[config.mk]
export PLATFORM = ihp-sg13g2
export DESIGN_NAME = sc_player_ctrl_fsm
export DESIGN_NICKNAME = d
export VERILOG_FILES = /design/src/rtl/sc_player_ctrl_fsm.sv
export SDC_FILE = /design/constraint.sdc
export NUM_CORES = 1
export LEC_CHECK = 0
export CORE_MARGIN = 18
export CORE_UTILIZATION = 60
export CTS_BUF_LIST = sg13g2_buf_8 sg13g2_buf_16
export DETAILED_ROUTE_END_ITERATION = 8
export DONT_BUFFER_PORTS = 1
export PLACE_DENSITY = 0.82
export SYNTH_ARGS = -nofsm -noshare
export SYNTH_HDL_FRONTEND = slang
export SYNTH_SLANG_ARGS = --single-unit
[constraint.sdc]
create_clock -name SC_PLAYERCTRL_CLOCK_50 -period 1.1 [get_ports SC_PLAYERCTRL_CLOCK_50]
set_input_delay 0.055 -clock SC_PLAYERCTRL_CLOCK_50 [delete_from_list [all_inputs] [get_ports SC_PLAYERCTRL_CLOCK_50]]
set_output_delay 0.055 -clock SC_PLAYERCTRL_CLOCK_50 [all_outputs]
set_load 0.01 [all_outputs]
[src/rtl/sc_player_ctrl_fsm.sv]
// sc_player_ctrl_fsm: NUM_PLAYERS independent button FSMs producing clear / shift pulses.
// Optional macro SC_PLAYERCTRL_AUTOREPEAT_EN adds hold-to-repeat for left/right moves.
module sc_player_ctrl_fsm #(
   parameter int NUM_PLAYERS   = 2,
   parameter int REPEAT_DELAY  = 8,
   parameter int REPEAT_PERIOD = 4,
   parameter int CNT_W         = 8
) (
   input  logic                     SC_PLAYERCTRL_CLOCK_50,
   input  logic                     SC_PLAYERCTRL_RESET_InLow,
   input  logic                     SC_PLAYERCTRL_enable_InHigh,
   input  logic [NUM_PLAYERS-1:0]   SC_PLAYERCTRL_startButton_InLow,
   input  logic [NUM_PLAYERS-1:0]   SC_PLAYERCTRL_leftButton_InLow,
   input  logic [NUM_PLAYERS-1:0]   SC_PLAYERCTRL_rightButton_InLow,
   input  logic [NUM_PLAYERS-1:0]   SC_PLAYERCTRL_leftLimit_InLow,
   input  logic [NUM_PLAYERS-1:0]   SC_PLAYERCTRL_rightLimit_InLow,
   output logic [NUM_PLAYERS-1:0]   SC_PLAYERCTRL_clear_OutLow,
   output logic [2*NUM_PLAYERS-1:0] SC_PLAYERCTRL_shiftselection_Out,
   output logic [8*NUM_PLAYERS-1:0] SC_PLAYERCTRL_moveCount_Out
);

   typedef enum logic [2:0] {
      ST_RESET   = 3'd0,
      ST_IDLE    = 3'd1,
      ST_INIT    = 3'd2,
      ST_LEFT    = 3'd3,
      ST_RIGHT   = 3'd4,
      ST_RELEASE = 3'd5
   } state_t;

   state_t     state_q [NUM_PLAYERS];
   state_t     state_d [NUM_PLAYERS];
   logic [7:0] count_q [NUM_PLAYERS];
   logic [7:0] count_d [NUM_PLAYERS];

`ifdef SC_PLAYERCTRL_AUTOREPEAT_EN
   localparam logic [1:0] DIR_NONE  = 2'b00;
   localparam logic [1:0] DIR_LEFT  = 2'b01;
   localparam logic [1:0] DIR_RIGHT = 2'b10;

   logic [CNT_W-1:0] cnt_q [NUM_PLAYERS];
   logic [CNT_W-1:0] cnt_d [NUM_PLAYERS];
   logic [1:0]       dir_q [NUM_PLAYERS];
   logic [1:0]       dir_d [NUM_PLAYERS];
`endif

   // per-player state, move counter and repeat bookkeeping registers
   always_ff @(posedge SC_PLAYERCTRL_CLOCK_50 or negedge SC_PLAYERCTRL_RESET_InLow) begin
      if (!SC_PLAYERCTRL_RESET_InLow) begin
         for (int p = 0; p < NUM_PLAYERS; p++) begin
            state_q[p] <= ST_RESET;
            count_q[p] <= 8'd0;
`ifdef SC_PLAYERCTRL_AUTOREPEAT_EN
            cnt_q[p]   <= '0;
            dir_q[p]   <= DIR_NONE;
`endif
         end
      end else begin
         for (int p = 0; p < NUM_PLAYERS; p++) begin
            state_q[p] <= state_d[p];
            count_q[p] <= count_d[p];
`ifdef SC_PLAYERCTRL_AUTOREPEAT_EN
            cnt_q[p]   <= cnt_d[p];
            dir_q[p]   <= dir_d[p];
`endif
         end
      end
   end

   // next-state logic and state-decoded outputs for every player
   always_comb begin
      SC_PLAYERCTRL_clear_OutLow       = '1;
      SC_PLAYERCTRL_shiftselection_Out = '1;
      SC_PLAYERCTRL_moveCount_Out      = '0;
      for (int p = 0; p < NUM_PLAYERS; p++) begin
         state_d[p] = state_q[p];
         count_d[p] = count_q[p];
`ifdef SC_PLAYERCTRL_AUTOREPEAT_EN
         cnt_d[p]   = cnt_q[p];
         dir_d[p]   = dir_q[p];
`endif
         SC_PLAYERCTRL_moveCount_Out[8*p +: 8] = count_q[p];
         case (state_q[p])
            ST_RESET: begin
               state_d[p] = ST_IDLE;
            end
            ST_IDLE: begin
               if (!SC_PLAYERCTRL_startButton_InLow[p]) begin
                  state_d[p] = ST_INIT;
               end else if (SC_PLAYERCTRL_enable_InHigh &&
                            !SC_PLAYERCTRL_leftButton_InLow[p] &&
                            SC_PLAYERCTRL_leftLimit_InLow[p]) begin
                  state_d[p] = ST_LEFT;
`ifdef SC_PLAYERCTRL_AUTOREPEAT_EN
                  cnt_d[p]   = CNT_W'(REPEAT_DELAY - 1);
`endif
               end else if (SC_PLAYERCTRL_enable_InHigh &&
                            !SC_PLAYERCTRL_rightButton_InLow[p] &&
                            SC_PLAYERCTRL_rightLimit_InLow[p]) begin
                  state_d[p] = ST_RIGHT;
`ifdef SC_PLAYERCTRL_AUTOREPEAT_EN
                  cnt_d[p]   = CNT_W'(REPEAT_DELAY - 1);
`endif
               end
            end
            ST_INIT: begin
               SC_PLAYERCTRL_clear_OutLow[p] = 1'b0;
               count_d[p] = 8'd0;
               state_d[p] = ST_RELEASE;
`ifdef SC_PLAYERCTRL_AUTOREPEAT_EN
               dir_d[p]   = DIR_NONE;
`endif
            end
            ST_LEFT: begin
               SC_PLAYERCTRL_shiftselection_Out[2*p +: 2] = 2'b01;
               count_d[p] = count_q[p] + 8'd1;
               state_d[p] = ST_RELEASE;
`ifdef SC_PLAYERCTRL_AUTOREPEAT_EN
               dir_d[p]   = DIR_LEFT;
`endif
            end
            ST_RIGHT: begin
               SC_PLAYERCTRL_shiftselection_Out[2*p +: 2] = 2'b10;
               count_d[p] = count_q[p] + 8'd1;
               state_d[p] = ST_RELEASE;
`ifdef SC_PLAYERCTRL_AUTOREPEAT_EN
               dir_d[p]   = DIR_RIGHT;
`endif
            end
            ST_RELEASE: begin
`ifdef SC_PLAYERCTRL_AUTOREPEAT_EN
               if (cnt_q[p] != '0) begin
                  cnt_d[p] = cnt_q[p] - CNT_W'(1);
               end
`endif
               if (SC_PLAYERCTRL_startButton_InLow[p] &&
                   SC_PLAYERCTRL_leftButton_InLow[p] &&
                   SC_PLAYERCTRL_rightButton_InLow[p]) begin
                  state_d[p] = ST_IDLE;
               end
`ifdef SC_PLAYERCTRL_AUTOREPEAT_EN
               // repeat only the last direction, held alone, unblocked
               else if (cnt_q[p] == '0 &&
                        SC_PLAYERCTRL_enable_InHigh &&
                        SC_PLAYERCTRL_startButton_InLow[p]) begin
                  if (dir_q[p] == DIR_LEFT &&
                      !SC_PLAYERCTRL_leftButton_InLow[p] &&
                      SC_PLAYERCTRL_rightButton_InLow[p] &&
                      SC_PLAYERCTRL_leftLimit_InLow[p]) begin
                     state_d[p] = ST_LEFT;
                     cnt_d[p]   = CNT_W'(REPEAT_PERIOD - 1);
                  end else if (dir_q[p] == DIR_RIGHT &&
                               !SC_PLAYERCTRL_rightButton_InLow[p] &&
                               SC_PLAYERCTRL_leftButton_InLow[p] &&
                               SC_PLAYERCTRL_rightLimit_InLow[p]) begin
                     state_d[p] = ST_RIGHT;
                     cnt_d[p]   = CNT_W'(REPEAT_PERIOD - 1);
                  end
               end
`endif
            end
            default: begin
               state_d[p] = ST_IDLE;
            end
         endcase
      end
   end

endmodule

==> flow_metrics.py <==
metrics = {
    "sta": {
        "rsz0062_at_grt": "false",
        "fin_crit_ns": 1.03,
        "post-route-period-util_pct": 93.4,
        "drv_fanout": 0,
        "timing.hold.ws_ns": 0.0140,
        "drv_slew": 0,
        "finClkSkew_ns": 0.00133,
        "finalSetupViolations": 0,
        "fmax_ghz": 0.973,
        "tightest_slew_ns": 0.240,
        "setup_tns_ns": 0,
        "finalHoldViolCount": 0,
        "slew_headroom_pct": 90.4,
    },
    "placement": {
        "dp.cells": 168,
        "hpwl_mm": 3.42,
        "port_buffers": 0,
        "routabilityCongestion": 0.509,
    },
    "synth": {
        "synth_mux_area_share_pct": 3.76,
        "synth-seq-cells": 22,
        "synth_comb_area_leader": "simple AND/OR/NAND/NOR gates",
        "synthSimpleGateAreaFrac_pct": 29.4,
        "syn_avg_cell_area_um2": 15.2,
        "ys_types": 29,
        "synth_compound_area_share_pct": 16.2,
        "synth_area_leaders": "dfrbpq_1 (44%), a21oi_1 (5.9%), nand2_1 (5.3%)",
        "seq_area_frac_synth_pct": 43.7,
        "synth_xor_area_share_pct": 0.589,
        "synth.cell_area_um2": 2460,
        "syn_nets": 175,
        "yosys_warnings": 1,
        "yosys.area.top_type_share_pct": 43.7,
        "synth_flop_cell": "dfrbpq_1",
        "synth_area_leader_cell": "dfrbpq_1",
        "syn_inst": 162,
    },
    "route": {
        "dr.first_iter.drc_count": 31,
        "antenna_left": 0,
        "wire_per_inst_um": 24.9,
        "drc_errors": 0,
        "via_per_inst": 6.92,
        "vias": 1224,
        "routed_wirelength_mm": 4.40,
        "dr.pass1.iters": 4,
    },
    "die": {
        "die_h_um": 100,
        "core_area_um2": 3860,
        "nWellTaps": 0,
        "fp-row-count": 16,
        "dieArea_um2": 10000,
        "start_util_pct": 63.8,
        "num_io_pins": 35,
        "die_w_um": 100,
    },
    "power_and_ir_drop": {
        "irDropWorstVdd_v": 0.0109,
        "cellLeakagePower_nw": 89.8,
        "p_per_area_nw_per_um2": 1170,
    },
    "critical_path": {
        "r2r-end": "SC_PLAYERCTRL_moveCount_Out[15]",
        "worstPathRequired_ns": 1.12,
        "reg2reg_from": "state_q[1]",
        "cp_max_fo": 8,
        "crit_path_end_kind": "flop",
        "critPathLaunch": "state_q[1]",
        "arrival_ns": 1.05,
        "start_kind": "flop",
        "worst-setup-path-type": "reg -> reg",
        "r2r_slack_ns": 0.07,
        "worst-r2r-cell-count": 4,
    },
    "global_route": {
        "antenna_found_initial": 0,
        "track_usage_pct": 6.59,
        "grt_pass1_wl_mm": 7.37,
        "overflow": 0,
        "grt_max_degree": 23,
        "grt_pass1_vias": 1192,
    },
    "clocking": {
        "cts_root_buf": "buf_8",
        "numCtsBuffers": 5,
        "tritoncts": "built",
        "htreeDepth": 2,
        "cts_buffer_depth": 2,
        "clk_pin_slew_worst_paths_ns": 0.03,
        "cts_sinks": 22,
        "cts_setup_buffers": 0,
        "clk_latency_ns": 0.14,
    },
    "final_layout": {
        "regArea_um2": 1080,
        "multi_input_comb_area_um2": 1230,
        "drive_above_1_share_pct": 6.78,
        "area_growth_pct": 6.26,
        "nNetsFinal": 190,
        "fin_cells": 177,
        "fillers": 192,
        "postLayoutCoreUtil_pct": 67.8,
        "n_antenna_cell": 0,
    },
    "run": {
        "drv_cap": 0,
    },
    "status": {
        "status": "finished, final reports clean",
    },
    "worst_hold_path": {
        "hold_path.class": "in -> async",
    },
}
==> registers in the layout, summed over array words and instances, names as in the netlist <==
| register | flops |
|---|---|
| SC_PLAYERCTRL_moveCount_Out | 16 |
| state_q | 6 |
==> cells in the final DEF (no fill, tap or decap), drive strengths merged, types with 3 or more instances in the layout <==
cell / instances
a21oi: 16
a221oi: 8
and2: 4
buf: 18
dfrbpq: 22
inv: 12
mux2: 5
nand2: 18
nand2b: 11
nand3: 6
nand3b: 3
nand4: 6
nor2: 8
nor2b: 7
nor3: 7
o21ai: 14
or2: 4
==> kinds of logic (layout without fill, tap and decap cells) <==
kind of cell / count (synthesis) / in the layout
AOI/OAI and AO/OA: 39 / 39
xor gates and xnor gates: 1 / 1
buffers and inverters: 17 / 32
DFF: 22 / 22
muxes: 5 / 5
and+or+nand+nor: 78 / 78
==> final cells by class <==
cell class / instances / share of cell area (%)
clock buffers: 5 / 4.50
clock inverters: 2 / 0.416
inverters: 10 / 2.08
multi-input cells: 123 / 47.0
flip-flops and latches: 22 / 41.2
repair buffers: 15 / 4.85
==> how the worst max path moves through the flow <==
| stage | to | cells past startpoint |
|---|---|---|
| floorplan | SC_PLAYERCTRL_moveCount_Out[15] | 5 |
| global placement | SC_PLAYERCTRL_moveCount_Out[7] | 4 |
| detailed placement | SC_PLAYERCTRL_moveCount_Out[7] | 4 |
| CTS | SC_PLAYERCTRL_moveCount_Out[15] | 4 |
| global route | SC_PLAYERCTRL_moveCount_Out[7] | 4 |
| finish | SC_PLAYERCTRL_moveCount_Out[15] | 4 |
==> power breakdown <==
group | internal [mW] | switching [mW]
Sequential | 1.42 | 0.184
Clock | 0.340 | 0.188
Combinational | 0.393 | 0.554
==> layer usage <==
metal / track usage (%) / vias up / wire, µm
Metal2: 17.3 / 573 / 2370
Metal1: - / 619 / -
Metal3: 9.76 / 32 / 1900
Metal5: 0 / - / 0
Metal4: 0.249 / 0 / 128
==> through the flow <==
| stage | total power [mW] | area, µm² | setup WS, ns |
|---|---|---|---|
| floorplan | 2.36 | 2460 | 0.141 |
| global placement | 2.48 | 2460 | 0.154 |
| detailed placement | 2.53 | 2460 | 0.0822 |
| CTS | 3.09 | 2620 | 0.0811 |
| global route | 3.26 | 2620 | 0.00872 |
| finish | 3.08 | 2620 | 0.0725 |
==> worst max-delay path, stage by stage (launching register included) <==
cell,delay [ns]
dfrbpq_1,0.22
inv_1,0.13
mux2_2,0.27
nor3_2,0.12
mux2_1,0.18
==> cells in the mapped netlist, types with 2 or more instances <==
cell,instances
mux2_1,4
nor2b_1,7
nor3_2,2
nand3b_1,3
or2_1,4
a221oi_1,8
dfrbpq_1,22
nor2_1,7
nand2b_1,10
o21ai_1,14
nand4_1,6
and3_1,2
a21oi_1,16
inv_1,10
buf_8,3
and2_1,3
nor3_1,5
nand2_1,18
buf_1,3
nand3_1,6
==> repair_timing <==
action,in CTS,in global routing
hold buffers,2,0
gates resized for setup,0,1
setup endpoints to repair,0,1
endpoints found under the hold margin,2,0
Power figures use the tool's default switching activity.
